$ cat src/rtl/mcdf_arbiter.sv
// mcdf_arbiter: packet-level arbiter between the per-channel slave FIFOs and
// the formatter. It picks the highest-priority enabled, requesting channel,
// breaking ties round-robin. It then locks that grant for a whole packet and
// streams the channel's words to the formatter under a valid/ack handshake.
module mcdf_arbiter #(
    parameter int NCH = 3,
    parameter int DW  = 32
) (
    input  logic                clk_i,
    input  logic                rst_i,
    input  logic [NCH-1:0]      slv_en_i,
    input  logic [NCH-1:0]      slv_req_i,
    input  logic [2*NCH-1:0]    slv_prio_i,
    input  logic [3*NCH-1:0]    slv_len_i,
    input  logic [NCH-1:0]      slv_val_i,
    input  logic [DW*NCH-1:0]   slv_data_i,
    output logic [NCH-1:0]      a2s_ack_o,
    input  logic                f2a_id_req_i,
    input  logic                f2a_ack_i,
    output logic                a2f_val_o,
    output logic [DW-1:0]       a2f_data_o,
    output logic [1:0]          a2f_id_o,
    output logic [5:0]          a2f_pkglen_o,
    output logic [1:0]          a2f_pri_o,
    output logic                busy_o
);

    typedef enum logic [0:0] {
        ST_IDLE = 1'b0,
        ST_XFER = 1'b1
    } state_t;

    state_t          r_state;
    state_t          w_state_nxt;
    logic [1:0]      r_rr_ptr;
    logic [5:0]      r_cnt;
    logic [1:0]      r_id;
    logic [1:0]      r_pri;
    logic [5:0]      r_pkglen;

    logic [NCH-1:0]  w_elig;
    logic            w_win_found;
    logic [1:0]      w_win_id;
    logic [1:0]      w_win_pri;
    logic [5:0]      w_win_len;
    logic [2:0]      w_win_dist;
    logic [2:0]      w_dist;
    logic [1:0]      w_pri;

    logic            w_sel_val;
    logic [DW-1:0]   w_sel_data;
    logic            w_grant;
    logic            w_xfer;
    logic            w_last;

    function automatic logic [5:0] f_decode_len(input logic [2:0] code);
        case (code)
            3'd0:    return 6'd4;
            3'd1:    return 6'd8;
            3'd2:    return 6'd16;
            default: return 6'd32;
        endcase
    endfunction

    assign w_elig = slv_en_i & slv_req_i;
    assign busy_o = (r_state == ST_XFER);

    assign a2f_id_o     = r_id;
    assign a2f_pri_o    = r_pri;
    assign a2f_pkglen_o = r_pkglen;

    // Winner selection: lowest priority value wins; on a tie the channel
    // closest to rr_ptr in upward (wrapping) scan order wins. Expressing the
    // scan as a distance key keeps every field select constant-indexed.
    always_comb begin
        w_win_found = 1'b0;
        w_win_id    = '0;
        w_win_pri   = '1;
        w_win_len   = '0;
        w_win_dist  = '1;
        w_dist      = '0;
        w_pri       = '0;
        for (int unsigned k = 0; k < NCH; k++) begin
            if (3'(k) >= {1'b0, r_rr_ptr})
                w_dist = 3'(k) - {1'b0, r_rr_ptr};
            else
                w_dist = 3'(k) + 3'(NCH) - {1'b0, r_rr_ptr};
            w_pri = slv_prio_i[2*k +: 2];
            if (w_elig[k] && (!w_win_found || (w_pri < w_win_pri) ||
                              ((w_pri == w_win_pri) && (w_dist < w_win_dist)))) begin
                w_win_found = 1'b1;
                w_win_id    = 2'(k);
                w_win_pri   = w_pri;
                w_win_len   = f_decode_len(slv_len_i[3*k +: 3]);
                w_win_dist  = w_dist;
            end
        end
    end

    // Head-of-FIFO mux for the currently granted channel.
    always_comb begin
        w_sel_val  = 1'b0;
        w_sel_data = '0;
        for (int unsigned k = 0; k < NCH; k++) begin
            if (r_id == 2'(k)) begin
                w_sel_val  = slv_val_i[k];
                w_sel_data = slv_data_i[DW*k +: DW];
            end
        end
    end

    // FSM state register.
    always_ff @(posedge clk_i or posedge rst_i) begin
        if (rst_i)
            r_state <= ST_IDLE;
        else
            r_state <= w_state_nxt;
    end

    // FSM next-state and combinational handshake outputs.
    always_comb begin
        w_state_nxt = r_state;
        w_grant     = 1'b0;
        w_xfer      = 1'b0;
        w_last      = 1'b0;
        a2f_val_o   = 1'b0;
        a2f_data_o  = '0;
        a2s_ack_o   = '0;
        case (r_state)
            ST_IDLE: begin
                if (f2a_id_req_i && w_win_found) begin
                    w_grant     = 1'b1;
                    w_state_nxt = ST_XFER;
                end
            end
            ST_XFER: begin
                a2f_val_o  = w_sel_val;
                a2f_data_o = w_sel_val ? w_sel_data : '0;
                if (w_sel_val && f2a_ack_i) begin
                    w_xfer = 1'b1;
                    for (int unsigned k = 0; k < NCH; k++)
                        a2s_ack_o[k] = (r_id == 2'(k));
                    if (r_cnt == 6'd1) begin
                        w_last      = 1'b1;
                        w_state_nxt = ST_IDLE;
                    end
                end
            end
            default: w_state_nxt = ST_IDLE;
        endcase
    end

    // Grant capture, word counter and round-robin pointer.
    always_ff @(posedge clk_i or posedge rst_i) begin
        if (rst_i) begin
            r_rr_ptr <= '0;
            r_cnt    <= '0;
            r_id     <= '0;
            r_pri    <= '0;
            r_pkglen <= '0;
        end else if (w_grant) begin
            r_id     <= w_win_id;
            r_pri    <= w_win_pri;
            r_pkglen <= w_win_len;
            r_cnt    <= w_win_len;
        end else if (w_xfer && (r_cnt != '0)) begin
            r_cnt <= r_cnt - 6'd1;
            if (w_last)
                r_rr_ptr <= (r_id == 2'(NCH-1)) ? 2'd0 : r_id + 2'd1;
        end
    end

endmodule

$ cat config.mk
export PLATFORM = asap7
export DESIGN_NAME = mcdf_arbiter
export DESIGN_NICKNAME = d
export VERILOG_FILES = /design/src/rtl/mcdf_arbiter.sv
export SDC_FILE = /design/constraint.sdc
export NUM_CORES = 1
export LEC_CHECK = 0
export ABC_AREA = 1
export BUFFER_PORTS_ARGS = -buffer_cell BUFx3_ASAP7_75t_R
export CAP_MARGIN = 25
export CORE_MARGIN = 1.5
export CORE_UTILIZATION = 45
export CORNER = TC
export CTS_CLUSTER_DIAMETER = 30
export DETAILED_ROUTE_END_ITERATION = 10
export GPL_TIMING_DRIVEN = 0
export PLACE_DENSITY = 0.88
export SLEW_MARGIN = 20
export SYNTH_ARGS = -nofsm -noshare
export SYNTH_HDL_FRONTEND = slang
export SYNTH_SLANG_ARGS = --single-unit
$ cat constraint.sdc
# times in ps, capacitances in fF
create_clock -name clk_i -period 380 [get_ports clk_i]
set_input_delay 76 -clock clk_i [delete_from_list [all_inputs] [get_ports clk_i]]
set_output_delay 76 -clock clk_i [all_outputs]
set_load 10 [all_outputs]
# --- Word-level counts from Yosys, hierarchy flattened ---
# Index checks and enable logic that the tools add are counted.
# W data, S select, Z words.
classes:
  add_sub_neg: 8
  multipliers: 0
  div: 0
  n_lt_le_gt_ge: 7
  eq_ne: 11
  shift: 0
  n_mux: 43
  bitwise_logic: 3
  reduce_logical: 20
ops:
  columns: ["cell", "n"]
  rows:
  - ["$mux W32", 5]
  - ["$pmux W6 S3", 3]
  - ["$mux W6", 5]
  - ["$mux W3", 7]
  - ["$mux W1", 17]
  - ["$mux W2", 5]
  - ["$eq A3 B1 Y1 const B", 3]
  - ["$eq A3 B2 Y1 const B", 3]
  - ["$logic_not A3 Y1", 3]
  - ["$logic_and A1 B1 Y1", 7]
  - ["$eq A6 B1 Y1 const B", 1]
  - ["$lt A3 B3 Y1", 2]
  - ["$reduce_bool A6 Y1", 1]
  - ["$sub A1 B2 Y3 const A", 2]
  - ["$sub A2 B2 Y3 const A", 2]
  - ["$sub A3 B2 Y3 const A", 2]
  - ["$sub A6 B1 Y6 const B", 1]
  - ["$eq A2 B2 Y1", 2]
  - ["$ge A1 B2 Y1 const A", 2]
  - ["$logic_or A1 B1 Y1", 4]
  - ["$lt A2 B2 Y1", 2]
  - ["$and A3 B3 Y3", 1]
  - ["$reduce_and A3 Y1", 1]
  - ["$add A2 B1 Y2 const B", 1]
  - ["8 further kinds", 10]
word_totals:
  regBits: 19
  latch_bits: 0
  mem_bits_rw: 0
  romBits: 0
  input_bits: 124
  wordCells: 98
  mem_count: 0

# --- Longest topological paths before layout ---
# Gate-level depths: netlist of run 1.
logic_depth:
  depth_word: 18
  ltp_mapped: 12

# --- Worst setup path after synthesis of run 1 ---
# No wires, ideal clock.
synth_timing:
  path_type: "register to output"
  from: "reg r_id[0], in the netlist a2f_id_o[0]"
  to: "out a2s_ack_o[0]"
  arrival_ps: 331.6
  slack_ps: -27.6
  path_stages_with_launch: 7
  path_buffers: 1
  path_cell_list: "DFFASRHQNx1 INVx1 NOR2x1 AO21x1 BUFx2 AND2x2 AND3x1"
synth_via:
  elab_chain_cells: 7
  elab_cells_between_ends: 9
  cone_classes: "2 x eq/ne; 5 x mux; 2 x reduce/logical"
synth_lines:
  columns: ["element", "line", "source"]
  rows:
  - ["start: declaration", "37", "logic [1:0] r_id;"]
  - ["start signal: assignment", "162", "r_id <= w_win_id;"]
  - ["$logic_not A2 Y1", "105, 142", null]
  - ["$mux W1 (3 in a row)", "105", "if (r_id == 2'(k)) begin"]
  - ["$logic_and A1 B1 Y1", "139", "if (w_sel_val && f2a_ack_i) begin"]
  - ["$mux W3 (*)", "139", null]
  - ["$mux W3 (*)", "129", "case (r_state)"]
  - ["end: declaration", "17", "output logic [NCH-1:0] a2s_ack_o,"]
# Mark *: on every way between the ends. The rest lies on a longest branch, timed or not.

# --- Final worst setup path of run 1 ---
layout_timing:
  from: "reg r_id[1], in the netlist a2f_id_o[1]"
  to: "out a2f_data_o[8]"
layout_via:
  elab_chain_cells: 6
  elab_cells_between_ends: 11
  cone_classes: "2 x eq/ne; 8 x mux; 1 x reduce/logical"
layout_lines:
  columns: ["element", "line", "source"]
  rows:
  - ["$logic_not A2 Y1", "105", null]
  - ["$mux W32 / $mux W1 (equally long branches) (3 in a row)", "105", null]
  - ["$mux W32 (*)", "138", "a2f_data_o = w_sel_val ? w_sel_data : '0;"]
  - ["$mux W32 (*)", "129", null]
  - ["end: declaration", "21", "output logic [DW-1:0] a2f_data_o,"]
# Marked as above.

==> qor.yml, run 1 <==
status: "complete, but fails checks"
violations: "negative setup slack"
worst_pin_slew_ps: 144
num_vias: 3824
htreeDepth: 1
dp_hpwl_mm: 1.05
via_per_inst: 6.73
synth_seq_cells: 17
drtIter0Drc: 70
root_buffer: "BUFx2"
synth_top_area_share_pct: 19.1
yosys_warnings: 1
hold_class: "flop to flop"
numCtsBuffers: 3
power_leakage_nw: 64.1
detail-route-antenna-nets: 0
rows: 31
place.gp.congestion: 0.580
cp.required_ps: 304
synth_cell_types: 28
slew_headroom_pct: 55.0
synthesis.area_um2: 33.7
pin_count: 171
cts_sinks: 17
fp.dieH_um: 11.7
worstSetupPathType: "flop to output port"
wl_per_cell_um: 2.21
setup-violations-final: 28
cts_tree: "built"
arrival_ps: 310
grt_pass1_wl_mm: 1.86
dr.pass1.iters: 2
layout.nets: 631
finalCritPeriodShare_pct: 101
syn_inst: 304
initial_core_util_pct: 46.6
avgSynthCellArea_um2: 0.111
holdBufCountCts: 0
yosysTopAreaCell: "DFFASRHQNx1"
ir_worst_vdd_uv: 959
layout_setup_ws_ps: -5.63
fin_tns_setup_ps: -86.0
grt_pass1_vias: 3572
core_area_um2: 72.3
fmax_ghz: 2.59
ys_seq_area_share_pct: 19.1
holdWs_ps: 56.7
syn_to_final_growth_pct: 62.4
r2r_slack_ps: 23
port_buffers: 168
finClkSkew_ps: 3.93
utilization_pct: 75.7
dieArea_um2: 136
clockBufferDepth: 2
clk_pin_slew_worst_paths_ps: 28
hold_viol: 0
maxCapViolations: 0
die_w_um: 11.7
p_per_area_nw_per_um2: 2250
rsz0062_at_grt: "yes"
worstSkewPairLatency_ps: 45
worstPathMaxFanout: 10
end_kind: "output port"
wl_mm: 1.25
antennaDiodeCount: 0
finalMaxSlewViolations: 0
drcViolationCount: 0
grt_max_degree: 18
overflow: 0
layout-drive-gt1-share_pct: 47.6
period_needed_ps: 386
grt_usage_pct: 10.6
ys_top_cells_by_area: "DFFASRHQNx1 (19%), AO22x1 (13%), AND3x1 (13%)"
start_kind: "flop"
[per-stage QoR]
step / std cells / cell area [um^2] / setup WS (ps) / power, mW
3_5_place_dp: 551 / 51.0 / -8.37 / 0.0968
6_report: 568 / 54.7 / -5.63 / 0.123
4_1_cts: 563 / 53.5 / -1.74 / 0.123
2_1_floorplan: 321 / 34.5 / 3.97 / 0.0643
5_1_grt: 568 / 54.7 / -13.4 / 0.128
3_3_place_gp: 551 / 51.0 / -1.91 / 0.0961
[path summary, 6_finish.rpt]
kind / start / end / cells after the start
hold / removal: a2f_pkglen_o[5]$_DFFE_PP0P_ / a2f_pkglen_o[5]$_DFFE_PP0P_ / 1
min in group asynchronous: rst_i / r_rr_ptr[0]$_DFFE_PP0P_ / 2
max in group asynchronous: rst_i / a2f_pkglen_o[5]$_DFFE_PP0P_ / 2
setup reg to reg: r_rr_ptr[0]$_DFFE_PP0P_ / a2f_id_o[0]$_DFFE_PP0P_ / 12
hold reg to reg: a2f_pkglen_o[5]$_DFFE_PP0P_ / a2f_pkglen_o[5]$_DFFE_PP0P_ / 1
setup / recovery: a2f_id_o[1]$_DFFE_PP0P_ / a2f_data_o[8] / 7
[layout by cell type, fill, tap and decap left out, types with 11 or more instances in the layout]
cell type	Yosys	layout
BUFx6f	0	34
OAI21x1	18	18
BUFx3	1	151
TIEHIx1	1	17
NAND2x1	11	11
AOI21x1	16	16
AO21x1	43	43
BUFx2	19	18
AND3x1	49	46
INVx1	33	32
AO22x1	34	33
DFFASRHQNx1	17	17
[worst max-delay path, stage by stage (launching register included)]
cell and delay (ps):
DFFASRHQNx1 79, INVx2 21, NOR2x2 18, AO22x2 34
AO21x2 39, BUFx6f 29, AND3x1 20, BUFx6f 23
[kinds of logic after synthesis]
family	Yosys count	synth area share, %
AOI/OAI and AO/OA	118	39.1
DFF	17	19.1
xor gates and xnor gates	3	1.43
other	2	0.260
buffers and inverters	60	9.86
and+or+nand+nor	104	30.2
[what timing repair did]
| action | in CTS | in global routing |
|---|---|---|
| setup buffers | 6 | 5 |
| pin swaps | 0 | 2 |
| cloned | 3 | 0 |
| setup endpoints to repair | 34 | 34 |
| resized for setup | 54 | 22 |
[power by group]
part	total (mW)	leakage, nW	switching (mW)	internal (mW)
sequential	0.0419	3.33	0	0.0419
clock	0.0267	0.273	0.0160	0.0107
combinational	0.0547	60.5	0.0234	0.0313
total	0.123	64.1	0.0394	0.0840
[state kept, by name, indices dropped and copies added, names as in the netlist]
signal	flops
a2f_pri_o	2
busy_o	1
r_cnt	6
a2f_id_o	2
a2f_pkglen_o	4
r_rr_ptr	2
[cell type report]
cell class | count | area, um^2
Multi-Input combinational cell | 226 | 24.2
Timing Repair Buffer | 181 | 17.7
Fill cell | 380 | 17.6
Sequential cell | 17 | 6.44
Inverter | 40 | 1.87
Tap cell | 62 | 1.81
Buffer | 19 | 1.63
Tie cell | 19 | 0.831
Clock buffer | 4 | 0.292
[layer usage]
layer	GRT usage, %	vias up	wire (um)	share of wire [%]
M1	-	1463	-	-
M4	4.29	73	203	16
M2	24.0	1949	434	35
M5	3.21	0	69	5.5
M6	0	0	0	0
M7	0	-	0	0
M3	20.2	339	546	44
[Yosys cell counts]
cell,instances
TIEHIx1,1
NAND3x1,5
TIELOx1,1
INVx2,7
AND4x2,1
AOI22x1,2
BUFx3,1
AOI211x1,1
AO21x2,1
NOR3x1,5
INVx1,33
DFFASRHQNx1,17
NOR2x1,10
AO22x1,34
XOR2x2,3
OA22x2,1
OR3x1,5
NAND2x1,11
NOR2x2,4
AND3x1,49
AO21x1,43
OAI22x1,2
BUFx2,19
NAND2x2,1
OAI21x1,18
AOI21x1,16
AND2x2,12
AND5x1,1
(Power assumes the default switching activity.)
==> run 2: changes to the inputs <==
==> constraint.sdc (replaced) <==
# times in ps, capacitances in fF
create_clock -name clk_i -period 380 [get_ports clk_i]
set_input_delay 0 -clock clk_i [delete_from_list [all_inputs] [get_ports clk_i]]
set_output_delay 0 -clock clk_i [all_outputs]
set_load 10 [all_outputs]
==> run 2 against run 1 <==
  * The run now ends clean
  * Clock power rose by 2%
  * Register-to-register slack lost 2 ps
  * Setup slack improved by 27 ps
  * Fmax increased by 7.4%
  * Critical path depth rose by 5
  * Cell area fell by 5.4%
  * Clock skew shrank 0.16 ps
  * Flip-flop and latch count stayed put
  * Die area unchanged
  * Global-route usage fell by 0.36 points
  * Power is 1.2% higher
==> qor.yml, run 2 (synthesized netlist as in run 1, its figures left out) <==
core_area_um2: 72.3
worstSkewPairLatency_ps: 45
regMostFlops: "r_cnt"
cp.required_ps: 420
holdWs_ps: 0.617
htreeDepth: 1
syn_to_final_growth_pct: 53.6
post-place-ws_ps: 12.4
dp_hpwl_mm: 1.05
detail-route-antenna-nets: 0
wl_per_cell_um: 2.15
worstPathMaxFanout: 7
root_buffer: "BUFx2"
final_area_um2: 51.8
pin_count: 171
antennaDiodeCount: 0
power_leakage_nw: 54.6
utilization_pct: 71.6
placed_cell_area_um2: 51.0
status: "complete, no violations"
via_per_inst: 6.71
rows: 31
final_common_cell: "BUFx3"
hold_viol: 0
num_vias: 3767
layout.nets: 624
final_cells: 561
finalCritPeriodShare_pct: 94.5
place.gp.congestion: 0.565
grt_pass1_wl_mm: 1.81
end_kind: "flop"
fp.dieH_um: 11.7
worst_pin_slew_ps: 150
arrival_ps: 399
finalMaxSlewViolations: 0
initial_core_util_pct: 46.6
period_needed_ps: 359
drcViolationCount: 0
grt_pass1_vias: 3403
cts_sinks: 17
dieArea_um2: 136
overflow: 0
worstSetupPathType: "flop to flop"
dr.pass1.iters: 4
p_total_uw: 125
setup-violations-final: 0
layout-drive-gt1-share_pct: 45.7
ir_worst_vdd_uv: 1160
slew_headroom_pct: 53.1
die_w_um: 11.7
hold_class: "input pin to async pin"
rsz0062_at_grt: "no"
drtIter0Drc: 101
cts_tree: "built"
grt_usage_pct: 10.2
p_per_area_nw_per_um2: 2410
fmax_ghz: 2.78
start_kind: "flop"
largest_reg_flops: 6
wl_mm: 1.21
dp_cells: 551
clk_pin_slew_worst_paths_ps: 29
grt_max_degree: 18
maxCapViolations: 0
clockBufferDepth: 2
numCtsBuffers: 3
mostFrequentLayoutCells: "BUFx3 (170), AND3x1 (49), AO21x1 (43)"
layout_setup_ws_ps: 20.9
finClkSkew_ps: 3.78
fin_tns_setup_ps: 0
port_buffers: 168
## run 2: metal layers
metal | global-route usage, % | vias up | routed length [um] | share of wire (%)
M1 | - | 1447 | - | -
M2 | 23.4 | 1903 | 415 | 34
M3 | 19.5 | 356 | 523 | 43
M4 | 4.67 | 61 | 213 | 18
M5 | 2.40 | 0 | 55 | 4.6
M6 | 0 | 0 | 0 | 0
M7 | 0 | - | 0 | 0
## run 2: timing repair
action | CTS | global route
gates resized for setup | 0 | 0
setup buffers | 0 | 2
hold buffers | 4 | 0
endpoints found under the hold margin | 20 | 0
endpoints found under the setup margin | 0 | 1
## run 2: final timing paths
path                                        startpoint                           to  slack [ps]  depth (start not counted)
hold / removal                                   rst_i      r_rr_ptr[0]$_DFFE_PP0P_         0.6                          3
max in group asynchronous                        rst_i         r_cnt[3]$_DFFE_PP0P_         348                          3
setup / recovery               r_rr_ptr[0]$_DFFE_PP0P_  a2f_pkglen_o[4]$_DFFE_PP0P_          21                         12
min in group clk_i                        slv_len_i[8]  a2f_pkglen_o[5]$_DFFE_PP0P_           3                          5
setup reg to reg               r_rr_ptr[0]$_DFFE_PP0P_  a2f_pkglen_o[4]$_DFFE_PP0P_          21                         12
hold reg to reg            a2f_pkglen_o[2]$_DFFE_PP0P_  a2f_pkglen_o[2]$_DFFE_PP0P_          57                          1
## run 2: area by class of cell
type | instances | area (um^2)
Clock buffer | 4 | 0.292
Timing Repair Buffer | 174 | 15.2
Tap cell | 62 | 1.81
Sequential cell | 17 | 6.44
Inverter | 40 | 1.85
Fill cell | 401 | 20.5
Multi-Input combinational cell | 225 | 23.9
Tie cell | 19 | 0.831
Buffer | 20 | 1.47
## run 2: power breakdown
group	internal [mW]	total (mW)	leakage [nW]	switching, mW
registers	0.0419	0.0419	3.33	0
clock network	0.0108	0.0272	0.273	0.0164
logic	0.0321	0.0558	51.0	0.0237
## run 2: worst max-delay path, stage by stage, from the launching register on
cell         delay, ps
DFFASRHQNx1         77
INVx1               28
NAND2x1             19
NAND3x1             19
NAND3x1             13
AOI21x1             40
INVx2               22
OAI21x1             26
AOI21x1             16
OAI21x1             33
AOI21x1             19
OAI21x1             24
OAI21x1             15
